### src/rtl/arp_tx.sv
// ARP request/reply frame generator driving an 8-bit GMII transmit port.
// Optional macro ARP_TX_PEND_EN adds a one-entry pending slot for strobes seen while busy.
module arp_tx #(
  parameter logic [47:0] BOARD_MAC  = 48'h00_11_22_33_44_55,
  parameter logic [31:0] BOARD_IP   = 32'hC0_A8_01_0A,
  parameter int          IFG_CYCLES = 12
) (
  input  logic        clk,
  input  logic        sys_rst,
  input  logic        arp_tx_en,
  input  logic        arp_tx_type,
  input  logic [47:0] des_mac,
  input  logic [31:0] des_ip,
  output logic        gmii_tx_en,
  output logic [7:0]  gmii_txd,
  output logic        tx_busy,
  output logic        tx_done,
  output logic [2:0]  dbg_state
);

  // Start handshake: arp_tx_en is a one-cycle strobe with no ready; it is accepted
  // only in IDLE (or into the pending slot when enabled), and type/MAC/IP are
  // sampled on the same edge and never re-read during the frame.
  typedef enum logic [2:0] {IDLE, PREAMBLE, ETH_HDR, ARP_DATA, PAD, FCS, IFG} state_t;

  localparam logic [6:0] IFG_LAST = 7'(IFG_CYCLES - 1);

  state_t      state, state_nxt;
  logic [6:0]  cnt, cnt_nxt;
  logic        load_in;
  logic        type_q;
  logic [47:0] mac_q;
  logic [31:0] ip_q;
  logic [7:0]  byte_val;
  logic        byte_crc;
  logic [31:0] crc_q, crc_nxt, fcs_sh;

`ifdef ARP_TX_PEND_EN
  logic        load_pend;
  logic        pend_valid;
  logic        pend_type;
  logic [47:0] pend_mac;
  logic [31:0] pend_ip;
`endif

  function automatic logic [7:0] sel48(input logic [47:0] v, input logic [6:0] i);
    logic [47:0] t;
    t = v << {i, 3'b000};
    return t[47:40];
  endfunction

  function automatic logic [7:0] sel32(input logic [31:0] v, input logic [6:0] i);
    logic [31:0] t;
    t = v << {i, 3'b000};
    return t[31:24];
  endfunction

  // Reflected CRC-32, one byte per call, LSB of the byte first.
  function automatic logic [31:0] crc_byte(input logic [31:0] c, input logic [7:0] d);
    logic [31:0] r;
    r = c ^ {24'h0, d};
    for (int i = 0; i < 8; i++) r = r[0] ? ((r >> 1) ^ 32'hEDB8_8320) : (r >> 1);
    return r;
  endfunction

  assign dbg_state = state;
  assign fcs_sh    = (~crc_q) >> {cnt[1:0], 3'b000};
  assign crc_nxt   = crc_byte(crc_q, byte_val);

  always_ff @(posedge clk or posedge sys_rst) begin
    if (sys_rst) begin
      state <= IDLE;
      cnt   <= 7'd0;
    end else begin
      state <= state_nxt;
      cnt   <= cnt_nxt;
    end
  end

  always_comb begin
    state_nxt = state;
    cnt_nxt   = cnt + 7'd1;
    load_in   = 1'b0;
`ifdef ARP_TX_PEND_EN
    load_pend = 1'b0;
`endif
    case (state)
      IDLE: begin
        cnt_nxt = 7'd0;
        if (arp_tx_en) begin
          load_in   = 1'b1;
          state_nxt = PREAMBLE;
        end
`ifdef ARP_TX_PEND_EN
        else if (pend_valid) begin
          load_pend = 1'b1;
          state_nxt = PREAMBLE;
        end
`endif
      end
      PREAMBLE: if (cnt == 7'd7)  begin state_nxt = ETH_HDR;  cnt_nxt = 7'd0; end
      ETH_HDR:  if (cnt == 7'd13) begin state_nxt = ARP_DATA; cnt_nxt = 7'd0; end
      ARP_DATA: if (cnt == 7'd27) begin state_nxt = PAD;      cnt_nxt = 7'd0; end
      PAD:      if (cnt == 7'd17) begin state_nxt = FCS;      cnt_nxt = 7'd0; end
      FCS:      if (cnt == 7'd3)  begin state_nxt = IFG;      cnt_nxt = 7'd0; end
      IFG: begin
        if (cnt == IFG_LAST) begin
          cnt_nxt   = 7'd0;
          state_nxt = IDLE;
`ifdef ARP_TX_PEND_EN
          if (pend_valid) begin
            state_nxt = PREAMBLE;
            load_pend = 1'b1;
          end
`endif
        end
      end
      default: begin
        state_nxt = IDLE;
        cnt_nxt   = 7'd0;
      end
    endcase
  end

  // Byte to place on the wire next, and whether it is covered by the FCS.
  always_comb begin
    byte_val = 8'h00;
    byte_crc = 1'b0;
    case (state)
      PREAMBLE: byte_val = (cnt == 7'd7) ? 8'hD5 : 8'h55;
      ETH_HDR: begin
        byte_crc = 1'b1;
        if (cnt < 7'd6)       byte_val = type_q ? sel48(mac_q, cnt) : 8'hFF;
        else if (cnt < 7'd12) byte_val = sel48(BOARD_MAC, 7'(cnt - 7'd6));
        else if (cnt == 7'd12) byte_val = 8'h08;
        else                  byte_val = 8'h06;
      end
      ARP_DATA: begin
        byte_crc = 1'b1;
        if (cnt == 7'd1)       byte_val = 8'h01;
        else if (cnt == 7'd2)  byte_val = 8'h08;
        else if (cnt == 7'd4)  byte_val = 8'h06;
        else if (cnt == 7'd5)  byte_val = 8'h04;
        else if (cnt == 7'd7)  byte_val = type_q ? 8'h02 : 8'h01;
        else if (cnt >= 7'd8  && cnt <= 7'd13) byte_val = sel48(BOARD_MAC, 7'(cnt - 7'd8));
        else if (cnt >= 7'd14 && cnt <= 7'd17) byte_val = sel32(BOARD_IP, 7'(cnt - 7'd14));
        else if (cnt >= 7'd18 && cnt <= 7'd23) byte_val = type_q ? sel48(mac_q, 7'(cnt - 7'd18)) : 8'h00;
        else if (cnt >= 7'd24) byte_val = sel32(ip_q, 7'(cnt - 7'd24));
      end
      PAD:     byte_crc = 1'b1;
      FCS:     byte_val = fcs_sh[7:0];
      default: byte_val = 8'h00;
    endcase
  end

  always_ff @(posedge clk or posedge sys_rst) begin
    if (sys_rst) begin
      gmii_tx_en <= 1'b0;
      gmii_txd   <= 8'h00;
      tx_busy    <= 1'b0;
      tx_done    <= 1'b0;
      crc_q      <= 32'hFFFF_FFFF;
    end else begin
      gmii_tx_en <= (state != IDLE) && (state != IFG);
      gmii_txd   <= byte_val;
      tx_busy    <= (state != IDLE);
      tx_done    <= (state == IFG) && (cnt == 7'd0);
      if (state == IDLE || state == PREAMBLE) crc_q <= 32'hFFFF_FFFF;
      else if (byte_crc)                      crc_q <= crc_nxt;
    end
  end

  always_ff @(posedge clk or posedge sys_rst) begin
    if (sys_rst) begin
      type_q <= 1'b0;
      mac_q  <= 48'h0;
      ip_q   <= 32'h0;
    end else if (load_in) begin
      type_q <= arp_tx_type;
      mac_q  <= des_mac;
      ip_q   <= des_ip;
    end
`ifdef ARP_TX_PEND_EN
    else if (load_pend) begin
      type_q <= pend_type;
      mac_q  <= pend_mac;
      ip_q   <= pend_ip;
    end
`endif
  end

`ifdef ARP_TX_PEND_EN
  // A strobe while busy always wins over clearing, so one arriving on the IFG exit survives.
  always_ff @(posedge clk or posedge sys_rst) begin
    if (sys_rst) begin
      pend_valid <= 1'b0;
      pend_type  <= 1'b0;
      pend_mac   <= 48'h0;
      pend_ip    <= 32'h0;
    end else if (arp_tx_en && state != IDLE) begin
      pend_valid <= 1'b1;
      pend_type  <= arp_tx_type;
      pend_mac   <= des_mac;
      pend_ip    <= des_ip;
    end else if (load_pend || load_in) begin
      pend_valid <= 1'b0;
    end
  end
`endif

endmodule

### config.mk
export PLATFORM = asap7
export DESIGN_NAME = arp_tx
export DESIGN_NICKNAME = d
export VERILOG_FILES = /design/src/rtl/arp_tx.sv
export SDC_FILE = /design/constraint.sdc
export NUM_CORES = 1
export LEC_CHECK = 0
export ABC_AREA = 1
export BUFFER_PORTS_ARGS = -buffer_cell BUFx2_ASAP7_75t_R
export CAP_MARGIN = 15
export CORE_MARGIN = 1
export CORE_UTILIZATION = 66
export CORNER = BC
export CTS_CLUSTER_SIZE = 30
export DETAILED_ROUTE_END_ITERATION = 8
export GPL_ROUTABILITY_DRIVEN = 1
export PLACE_DENSITY = 0.89
export SLEW_MARGIN = 20
export SYNTH_ARGS = -nofsm -noshare
export SYNTH_HDL_FRONTEND = slang
export SYNTH_SLANG_ARGS = --single-unit
### constraint.sdc
# times in ps, capacitances in fF
create_clock -name clk -period 690 [get_ports clk]
set_input_delay 103.5 -clock clk [delete_from_list [all_inputs] [get_ports clk]]
set_output_delay 103.5 -clock clk [all_outputs]
set_load 3 [all_outputs]
==> results.py, run 1 <==
metrics = {
    "sta": {
        "final-setup-viol-count": 0,
        "worst_slew_margin_rel": 0.3740,
        "final_worst_path_setup_slack_ps": 201.7,
        "grt_setup_unrepaired": "no",
        "final-max-slew-violation-count": 0,
        "hold_viol": 0,
        "final.setup.tns_ps": 0,
        "timing.final.crit_period_ps": 488.3,
        "worst-slew-pin-transition_ps": 200.3,
        "finalClockSkew_ps": 8.154,
        "post-route-period-util": 0.7077,
        "fmaxAchievable_ghz": 2.048,
    },
    "route": {
        "viasPerCell": 7.403,
        "final_antenna_net_count": 0,
        "post_drt_wl_per_cell_um": 2.283,
        "first_pass_iters": 4,
        "vias": 10340,
        "postRouteWirelength_um": 3189,
        "drc_errors": 0,
        "m4_wirelength_um": 489,
        "maxUsedRoutingLayer": "M7",
        "m2Wirelength_um": 1079,
        "m3_routed_wirelength_um": 1545,
        "drt-initial-drc-count": 219,
    },
    "clock_tree": {
        "htreeDepth": 4,
        "cts.repair.resized": 0,
        "post_cts.repair.setup_buffers": 0,
        "worst_setup_hold_path_clk_slew_ps": 15,
        "clockRootBuffer": "BUFx4_ASAP7_75t_R",
        "tritoncts": "built",
        "tritoncts_buffers": 17,
        "cts_hold_repair.buffers": 0,
        "clock-sinks": 134,
        "latest_clock_arrival_within_the_worst_skew_pair_ps": 67,
        "clock_path_buffers": 2,
    },
    "worst_setup_path": {
        "timing.rr.start": "cnt[0]$_DFF_PP0_",
        "critPathTopFamily": "simple AND/OR/NAND/NOR gates",
        "cp.arrival_ps": 536,
        "cp-startpoint": "cnt[0]$_DFF_PP0_",
        "critical_path_required_ps": 737,
        "setup.worst_path.class": "register to register",
        "crit_path_cell_trace": "INVx4 > NAND2x2 > NOR2x1 > NAND2x1 > NAND3x1 > NOR2x1 > AOI21x1 > OAI21x1 > NAND3x1 > NAND2x2 > XOR2x2 > OAI21x1 > NAND2x1 > AOI21x1 > AOI21x1",
        "crit_path_max_fanout": 24,
        "number_of_buffers_and_inverters_on_the_critical_path": 1,
        "critPathMostFrequentCell": "AOI21x1_ASAP7_75t_R",
        "cp-start-kind": "register",
        "kind_of_end_point_of_the_critical_path": "register",
        "largest_stage_delay_on_the_critical_path_ps": 125,
        "timing.critical_path.slowest_stage_cell": "DFFASRHQNx1_ASAP7_75t_R",
    },
    "synth": {
        "netlist_instances": 1074,
        "seq_area_frac_synth": 0.3485,
        "ys_ff_latch": 134,
        "synth_area_um2": 145.8,
        "synthFlopType": "DFFASRHQNx1_ASAP7_75t_R",
        "yosys.area.top_type_share": 0.3485,
        "synth.distinct_cells": 42,
        "synthTopCellsByCount": "NAND2x1_ASAP7_75t_R (159), DFFASRHQNx1_ASAP7_75t_R (134), INVx1_ASAP7_75t_R (101)",
        "synth_area_leader_cell": "DFFASRHQNx1_ASAP7_75t_R",
        "ys_async_sr_fraction": 1.000,
        "yosysWarnings": 1,
        "synth_top_cells_by_area": "DFFASRHQNx1_ASAP7_75t_R (35%), NAND2x1_ASAP7_75t_R (9.5%), OA21x2_ASAP7_75t_R (6.4%), NOR2x1_ASAP7_75t_R (5.9%), OAI21x1_ASAP7_75t_R (5.8%)",
        "synth.avg_cell_area_um2": 0.1357,
        "post-synth-top-count-cell": "NAND2x1_ASAP7_75t_R",
    },
    "outcome": {
        "status": "finished, final reports clean",
    },
    "hold_path": {
        "hold_path_startpoint": "crc_q[8]$_DFFE_PP1P_",
        "hp_class": "register to register",
    },
    "job": {
        "cap_viol_max_count": 0,
    },
    "place": {
        "port-buffer-count": 97,
        "dpl_worst_slack_ps": 216.3,
        "gp_congestion": 0.6127,
        "hpwl_reported_at_the_end_of_detailed_placement_um": 2425,
    },
    "floorplan": {
        "start_util": 0.6757,
        "fp.dieW_um": 16.86,
        "standard_cell_rows": 54,
        "die_h_um": 16.86,
        "core_region_area_um2": 215.7,
        "dieArea_um2": 284.3,
        "io-pin-count": 98,
    },
    "global_routing": {
        "grt_first_pass_wirelength_um": 4996,
        "grt.overflow.total": 0,
        "number_of_global_route_vias_before_repair": 9438,
        "maximum_number_of_pins_on_one_net_before_global_route_repair": 61,
        "groute.usage.overall": 0.1390,
    },
    "layout": {
        "final.fill_count": 1008,
        "layout-area-overhead-vs-synth_pct": 13.23,
        "layout-drive-gt1-share": 0.2816,
        "finish.net_count": 1360,
        "insertedDiodeCount": 0,
        "ff_latch_area_um2": 50.80,
        "multi_input_comb_area_um2": 84.02,
    },
}
logic make-up (layout without fill, tap and decap cells):
group | count (synthesis) | count (layout) | synth area share
AOI/OAI and AO/OA | 333 | 333 | 0.2578
xor gates and xnor gates | 50 | 50 | 0.05552
buffers and inverters | 170 | 252 | 0.07512
DFF | 134 | 134 | 0.3485
other | 1 | 134 | 0.0003001
and+or+nand+nor | 386 | 386 | 0.2628
cell usage in the layout, fill, tap and decap left out, types with 4 or more instances in the layout:
| cell | count |
|---|---|
| AND2x2_ASAP7_75t_R | 23 |
| AND3x1_ASAP7_75t_R | 30 |
| AO21x1_ASAP7_75t_R | 52 |
| AOI21x1_ASAP7_75t_R | 68 |
| AOI22x1_ASAP7_75t_R | 24 |
| BUFx10_ASAP7_75t_R | 16 |
| BUFx2_ASAP7_75t_R | 97 |
| BUFx3_ASAP7_75t_R | 4 |
| CKINVDCx5p33_ASAP7_75t_R | 4 |
| CKINVDCx6p67_ASAP7_75t_R | 6 |
| DFFASRHQNx1_ASAP7_75t_R | 134 |
| INVx1_ASAP7_75t_R | 100 |
| INVx2_ASAP7_75t_R | 9 |
| INVx3_ASAP7_75t_R | 5 |
| INVx5_ASAP7_75t_R | 4 |
| NAND2x1_ASAP7_75t_R | 158 |
| NAND2x2_ASAP7_75t_R | 17 |
| NAND3x1_ASAP7_75t_R | 21 |
| NOR2x1_ASAP7_75t_R | 99 |
| NOR2x2_ASAP7_75t_R | 9 |
| NOR3x1_ASAP7_75t_R | 7 |
| OA21x2_ASAP7_75t_R | 91 |
| OA22x2_ASAP7_75t_R | 6 |
| OAI21x1_ASAP7_75t_R | 73 |
| OAI22x1_ASAP7_75t_R | 15 |
| OR2x2_ASAP7_75t_R | 12 |
| TIEHIx1_ASAP7_75t_R | 134 |
| XOR2x1_ASAP7_75t_R | 5 |
| XOR2x2_ASAP7_75t_R | 43 |
final timing paths:
kind | end | slack, ps | depth (start not counted)
setup / recovery | crc_q[19]$_DFFE_PP1P_ | 202 | 15
hold / removal | crc_q[8]$_DFFE_PP1P_ | 40 | 1
setup reg to reg | crc_q[19]$_DFFE_PP1P_ | 202 | 15
hold reg to reg | crc_q[8]$_DFFE_PP1P_ | 40 | 1
max in group asynchronous | mac_q[6]$_DFFE_PP0P_ | 555 | 3
min in group asynchronous | gmii_txd[3]$_DFF_PP0_ | 43 | 2
through the flow:
step,cell area [um^2],utilization,instances,hold slack [ps]
after floorplan,151.6,-,1207,38.27
after global routing,165.0,0.7651,1397,41.08
final,165.0,0.7651,1397,40.05
after CTS,165.0,0.7651,1397,39.92
after global placement,156.8,0.7268,1363,39.24
after detailed placement,157.4,0.7298,1365,39.76
layout make-up:
cell class              instances  area share
repair buffers                103     0.04885
flip-flops and latches        134      0.3078
tie cells                     134     0.03551
inverters                     117     0.03357
clock inverters                14     0.02429
well taps                     108     0.01908
multi-input cells             769      0.5091
clock buffers                  18     0.02182
worst register-to-register path, delay by kind of cell, from the launching register on:
kind	cells	stage delay, ps
XOR/XNOR	1	39
flip-flops	1	125
AND/OR/NAND/NOR	8	184
buffers and inverters	1	60
AO/OA/AOI/OAI	5	66
sequential cells by signal, indices dropped and copies added, names as in the netlist:
| register | cells |
|---|---|
| cnt | 7 |
| tx_done | 1 |
| tx_busy | 1 |
| crc_q | 32 |
| type_q | 1 |
| ip_q | 32 |
| gmii_txd | 8 |
| gmii_tx_en | 1 |
| dbg_state | 3 |
| mac_q | 48 |
layer usage:
layer  up-vias  track usage
M7           -            0
M6           2            0
M5           6      0.02539
M4          67      0.03768
M3         895       0.2747
M2        5594       0.3429
M1        3778            -
Power of run 1 is not shown: default switching activity piles up to over one toggle a cycle in this logic, so the estimate is an artifact.
==> run 2: changes to the inputs <==
--- a/config.mk
+++ b/config.mk
@@ -9,12 +9,12 @@
 export BUFFER_PORTS_ARGS = -buffer_cell BUFx2_ASAP7_75t_R
 export CAP_MARGIN = 15
 export CORE_MARGIN = 1
-export CORE_UTILIZATION = 66
+export CORE_UTILIZATION = 55
 export CORNER = BC
 export CTS_CLUSTER_SIZE = 30
 export DETAILED_ROUTE_END_ITERATION = 8
 export GPL_ROUTABILITY_DRIVEN = 1
-export PLACE_DENSITY = 0.89
+export PLACE_DENSITY = 0.79
 export SLEW_MARGIN = 20
 export SYNTH_ARGS = -nofsm -noshare
 export SYNTH_HDL_FRONTEND = slang
==> constraint.sdc (replaced) <==
# times in ps, capacitances in fF
create_clock -name clk -period 440 [get_ports clk]
set_input_delay 66 -clock clk [delete_from_list [all_inputs] [get_ports clk]]
set_output_delay 66 -clock clk [all_outputs]
set_load 3 [all_outputs]
==> results.py, run 2 (synthesized netlist as in run 1, its figures left out) <==
metrics = {
    "floorplan": {
        "dieArea_um2": 334.1,
        "core_region_area_um2": 258.1,
        "die_h_um": 18.28,
        "fp.dieW_um": 18.28,
        "standard_cell_rows": 59,
        "start_util": 0.5648,
        "io-pin-count": 98,
    },
    "clock_tree": {
        "htreeDepth": 4,
        "cts.repair.resized": 0,
        "post_cts.repair.setup_buffers": 0,
        "clock-sinks": 134,
        "cts_hold_repair.buffers": 0,
        "tritoncts": "built",
        "latest_clock_arrival_within_the_worst_skew_pair_ps": 64,
        "clockRootBuffer": "BUFx4_ASAP7_75t_R",
        "clock_path_buffers": 2,
        "worst_setup_hold_path_clk_slew_ps": 15,
        "tritoncts_buffers": 17,
    },
    "worst_setup_path": {
        "cp-startpoint": "cnt[2]$_DFF_PP0_",
        "cp-start-kind": "register",
        "critical_path_required_ps": 486,
        "crit_path_max_fanout": 16,
        "cp.arrival_ps": 453,
        "setup.worst_path.class": "register to register",
        "timing.rr.start": "cnt[2]$_DFF_PP0_",
        "kind_of_end_point_of_the_critical_path": "register",
    },
    "place": {
        "hpwl_reported_at_the_end_of_detailed_placement_um": 2519,
        "placed_cells": 1386,
        "port-buffer-count": 97,
        "gp_congestion": 0.6083,
    },
    "sta": {
        "final-setup-viol-count": 0,
        "timing.final.crit_period_ps": 407.3,
        "worst_slew_margin_rel": 0.4623,
        "fmaxAchievable_ghz": 2.455,
        "final.setup.tns_ps": 0,
        "worst-slew-pin-transition_ps": 172.0,
        "finalClockSkew_ps": 4.800,
        "final-max-slew-violation-count": 0,
        "post-route-period-util": 0.9256,
        "hold_viol": 0,
        "grt_setup_unrepaired": "no",
    },
    "outcome": {
        "status": "finished, final reports clean",
    },
    "layout": {
        "layout-area-overhead-vs-synth_pct": 13.33,
        "multi_input_comb_area_um2": 84.02,
        "layout_commonest_cell": "NAND2x1_ASAP7_75t_R",
        "max_ffs_per_register": 48,
        "commonest_non_fill_non_tap_cells_in_the_layout": "NAND2x1_ASAP7_75t_R (158), DFFASRHQNx1_ASAP7_75t_R (134), TIEHIx1_ASAP7_75t_R (134), INVx1_ASAP7_75t_R (100), NOR2x1_ASAP7_75t_R (99)",
        "max_flop_register": "mac_q",
        "ff_latch_area_um2": 50.80,
        "final.fill_count": 1400,
        "final-instance-count-excl-fill": 1418,
        "layout-drive-gt1-share": 0.2877,
        "biggestRegsByFlops": "mac_q x48, crc_q x32, ip_q x32",
        "insertedDiodeCount": 0,
        "finish.net_count": 1371,
    },
    "hold_path": {
        "hold_path_startpoint": "des_mac[42]",
        "hp_class": "input pin to register",
    },
    "route": {
        "first_pass_iters": 6,
        "post_drt_wl_per_cell_um": 2.281,
        "postRouteWirelength_um": 3235,
        "final_antenna_net_count": 0,
        "drc_errors": 0,
        "viasPerCell": 7.355,
        "drt-initial-drc-count": 255,
        "vias": 10430,
    },
    "global_routing": {
        "grt_first_pass_wirelength_um": 5045,
        "grt.overflow.total": 0,
        "groute.usage.overall": 0.1171,
        "maximum_number_of_pins_on_one_net_before_global_route_repair": 89,
        "number_of_global_route_vias_before_repair": 9289,
    },
    "job": {
        "cap_viol_max_count": 0,
    },
}
run 2: cell types whose count changed in the layout (fill, tap and decap cells not counted), sizes merged:
cell and change:
CKINVDC -4, BUF +11, INV +4
run 2: final cells by class:
| type | instances | area share |
|---|---|---|
| well taps | 118 | 0.02083 |
| repair buffers | 114 | 0.05393 |
| clock inverters | 14 | 0.01827 |
| inverters | 117 | 0.03354 |
| clock buffers | 18 | 0.02180 |
| flip-flops and latches | 134 | 0.3075 |
| tie cells | 134 | 0.03548 |
| multi-input cells | 769 | 0.5087 |
run 2: final timing paths:
kind / cells past startpoint / slack (ps) / endpoint
max: 14 / 33 / crc_q[7]$_DFFE_PP1P_
min: 2 / 15 / mac_q[42]$_DFFE_PP0P_
max reg2reg: 14 / 33 / crc_q[7]$_DFFE_PP1P_
min reg2reg: 1 / 40 / crc_q[13]$_DFFE_PP1P_
max in group asynchronous: 3 / 328 / crc_q[1]$_DFFE_PP1P_
min in group asynchronous: 2 / 22 / gmii_txd[0]$_DFF_PP0_
run 2: layer usage:
| metal | global-route usage | routed length, um |
|---|---|---|
| M4 | 0.03135 | 448 |
| M2 | 0.3051 | 1199 |
| M5 | 0.02130 | 70 |
| M7 | 0 | 0 |
| M6 | 0 | 0 |
| M3 | 0.2190 | 1515 |
run 2: critical path, stage by stage, from the launching register on:
cell                     delay [ps]
DFFASRHQNx1_ASAP7_75t_R          72
INVx1_ASAP7_75t_R                34
NOR2x2_ASAP7_75t_R               38
NAND2x2_ASAP7_75t_R              33
INVx1_ASAP7_75t_R                14
NAND2x1_ASAP7_75t_R              12
OAI21x1_ASAP7_75t_R              14
AOI21x1_ASAP7_75t_R              25
NAND3x1_ASAP7_75t_R              15
NAND2x2_ASAP7_75t_R              17
OAI21x1_ASAP7_75t_R              20
AOI21x1_ASAP7_75t_R              20
NOR2x2_ASAP7_75t_R               24
OA21x2_ASAP7_75t_R               23
AOI22x1_ASAP7_75t_R              11
run 2: through the flow:
stage | utilization | hold WS, ps | area (um^2) | setup slack [ps]
floorplan | - | 38.27 | 151.6 | 116.7
global placement | 0.6132 | 39.45 | 158.3 | 52.86
detailed placement | 0.6145 | 39.58 | 158.6 | 48.35
CTS | 0.6401 | 13.96 | 165.2 | 44.12
global route | 0.6401 | 11.33 | 165.2 | 21.20
finish | 0.6401 | 14.85 | 165.2 | 32.72
Power of run 2 is left out for the same reason.
==> run 3: changes to the inputs <==
--- a/config.mk
+++ b/config.mk
@@ -5,16 +5,15 @@
 export SDC_FILE = /design/constraint.sdc
 export NUM_CORES = 1
 export LEC_CHECK = 0
-export ABC_AREA = 1
 export BUFFER_PORTS_ARGS = -buffer_cell BUFx2_ASAP7_75t_R
 export CAP_MARGIN = 15
 export CORE_MARGIN = 1
-export CORE_UTILIZATION = 55
+export CORE_UTILIZATION = 65
 export CORNER = BC
 export CTS_CLUSTER_SIZE = 30
 export DETAILED_ROUTE_END_ITERATION = 8
 export GPL_ROUTABILITY_DRIVEN = 1
-export PLACE_DENSITY = 0.79
+export PLACE_DENSITY = 0.88
 export SLEW_MARGIN = 20
 export SYNTH_ARGS = -nofsm -noshare
 export SYNTH_HDL_FRONTEND = slang
==> constraint.sdc (replaced) <==
# times in ps, capacitances in fF
create_clock -name clk -period 470 [get_ports clk]
set_input_delay 70.5 -clock clk [delete_from_list [all_inputs] [get_ports clk]]
set_output_delay 70.5 -clock clk [all_outputs]
set_load 3 [all_outputs]
==> results.py, run 3 <==
metrics = {
    "sta": {
        "worst-slew-pin-transition_ps": 178.3,
        "fin_worst_hold_slack_ps": 11.91,
        "post-route-period-util": 0.8715,
        "timing.final.crit_period_ps": 409.6,
        "fmaxAchievable_ghz": 2.441,
        "worst_slew_margin_rel": 0.4429,
        "final-setup-viol-count": 0,
        "finalClockSkew_ps": 5.471,
        "final-max-slew-violation-count": 0,
        "grt_setup_unrepaired": "no",
        "final.setup.tns_ps": 0,
        "hold_viol": 0,
    },
    "worst_setup_path": {
        "critical_path_required_ps": 516,
        "cp-start-kind": "register",
        "kind_of_end_point_of_the_critical_path": "register",
        "cp.arrival_ps": 456,
        "crit_path_max_fanout": 48,
        "setup.worst_path.class": "register to register",
    },
    "layout": {
        "layout-drive-gt1-share": 0.4051,
        "finish.instance_area_um2": 141.9,
        "insertedDiodeCount": 0,
        "biggestRegsByFlops": "mac_q x48, crc_q x32, ip_q x32",
        "finish.net_count": 1135,
        "max_flop_register": "mac_q",
        "layout-area-overhead-vs-synth_pct": 14.36,
        "commonest_non_fill_non_tap_cells_in_the_layout": "DFFASRHQNx1_ASAP7_75t_R (134), TIEHIx1_ASAP7_75t_R (134), OA21x2_ASAP7_75t_R (116), NAND2x1_ASAP7_75t_R (102), BUFx2_ASAP7_75t_R (98)",
        "max_ffs_per_register": 48,
    },
    "route": {
        "drc_errors": 0,
        "viasPerCell": 7.619,
        "vias": 8868,
        "postRouteWirelength_um": 2572,
        "drt-initial-drc-count": 263,
        "post_drt_wl_per_cell_um": 2.210,
        "final_antenna_net_count": 0,
        "first_pass_iters": 6,
    },
    "synth": {
        "synth_area_leader_cell": "DFFASRHQNx1_ASAP7_75t_R",
        "synthTopCellsByCount": "DFFASRHQNx1_ASAP7_75t_R (134), OA21x2_ASAP7_75t_R (116), NAND2x1_ASAP7_75t_R (103)",
        "ys_async_sr_fraction": 1.000,
        "ys_ff_latch": 134,
        "synthFlopType": "DFFASRHQNx1_ASAP7_75t_R",
        "synth.distinct_cells": 47,
        "synth_top_cells_by_area": "DFFASRHQNx1_ASAP7_75t_R (41%), OA21x2_ASAP7_75t_R (9.5%), NAND2x1_ASAP7_75t_R (7.3%), XNOR2x2_ASAP7_75t_R (5.6%), OA211x2_ASAP7_75t_R (4.0%)",
        "yosysWarnings": 1,
        "netlist_instances": 845,
        "seq_area_frac_synth": 0.4094,
        "synth_area_um2": 124.1,
        "post-synth-top-count-cell": "DFFASRHQNx1_ASAP7_75t_R",
        "yosys.area.top_type_share": 0.4094,
        "synth.avg_cell_area_um2": 0.1468,
    },
    "floorplan": {
        "core_region_area_um2": 185.9,
        "die_h_um": 15.82,
        "dieArea_um2": 250.1,
        "io-pin-count": 98,
        "standard_cell_rows": 50,
        "fp.dieW_um": 15.82,
        "start_util": 0.6675,
    },
    "global_routing": {
        "grt_first_pass_wirelength_um": 4144,
        "number_of_global_route_vias_before_repair": 8075,
        "maximum_number_of_pins_on_one_net_before_global_route_repair": 75,
        "groute.usage.overall": 0.1294,
        "grt.overflow.total": 0,
    },
    "place": {
        "gp_congestion": 0.5843,
        "port-buffer-count": 97,
        "hpwl_reported_at_the_end_of_detailed_placement_um": 1884,
        "dpl_cell_area_um2": 136.7,
    },
    "clock_tree": {
        "tritoncts": "built",
        "cts_hold_repair.buffers": 0,
        "clock-sinks": 134,
        "cts.repair.resized": 0,
        "tritoncts_buffers": 17,
        "post_cts.repair.setup_buffers": 0,
        "worst_setup_hold_path_clk_slew_ps": 12,
        "clockRootBuffer": "BUFx4_ASAP7_75t_R",
        "latest_clock_arrival_within_the_worst_skew_pair_ps": 64,
        "htreeDepth": 4,
        "clock_path_buffers": 2,
    },
    "outcome": {
        "status": "finished, final reports clean",
    },
    "hold_path": {
        "hp_class": "input pin to async pin",
    },
    "job": {
        "cap_viol_max_count": 0,
    },
}
[run 3: cells by family (layout without fill, tap and decap cells)]
family,after synthesis,after routing,share of synthesized area
flops,134,134,0.4094
xor+xnor,69,69,0.09060
compound gates,303,303,0.2733
other cells,1,134,0.0003525
simple gates,216,216,0.1605
buf+inv,122,208,0.06580
[run 3: final timing paths]
path                                      start                    end  slack, ps  depth (start not counted)
max in group asynchronous               sys_rst  crc_q[12]$_DFFE_PP1P_        344                          4
min in group clk                    des_mac[47]  mac_q[47]$_DFFE_PP0P_         20                          2
setup / recovery               cnt[0]$_DFF_PP0_  crc_q[22]$_DFFE_PP1P_         60                         12
setup reg to reg               cnt[0]$_DFF_PP0_  crc_q[22]$_DFFE_PP1P_         60                         12
hold / removal                          sys_rst  mac_q[27]$_DFFE_PP0P_         12                          2
hold reg to reg            crc_q[7]$_DFFE_PP1P_   crc_q[7]$_DFFE_PP1P_         43                          1
[run 3: layer usage]
metal	global-route usage	vias up	wire, um
M7	0	-	0
M6	0	0	0
M5	0.03007	0	65
M4	0.04373	77	395
M3	0.2475	815	1243
M2	0.3172	4780	867
M1	-	3196	-
[run 3: cell type report]
cell class,instances,area (um^2)
clock buffer,20,3.849
clock inverter,12,1.312
fill,923,44.00
inverter,61,2.799
multi-input combinational,588,65.13
sequential,134,50.80
tap,100,2.916
tie,134,5.861
timing repair buffer,115,9.229
[run 3: through the flow]
step	cells	utilization	worst slack (ps)
global route	1164	0.7633	55.50
CTS	1164	0.7633	69.48
global placement	1130	0.7321	82.89
finish	1164	0.7633	60.41
floorplan	978	-	15.35
detailed placement	1132	0.7355	73.87
[run 3: worst max-delay path, cell delays in order, from the launching register on]
cell and delay, ps:
DFFASRHQNx1_ASAP7_75t_R 50, BUFx3_ASAP7_75t_R 40, NAND2x1_ASAP7_75t_R 15, OA211x2_ASAP7_75t_R 32, OA211x2_ASAP7_75t_R 22, OA21x2_ASAP7_75t_R 17, OR5x1_ASAP7_75t_R 38, XOR2x2_ASAP7_75t_R 40
XNOR2x1_ASAP7_75t_R 22, XOR2x2_ASAP7_75t_R 33, OA21x2_ASAP7_75t_R 23, OA21x2_ASAP7_75t_R 18, OA33x2_ASAP7_75t_R 18
Power of run 3 is left out for the same reason.
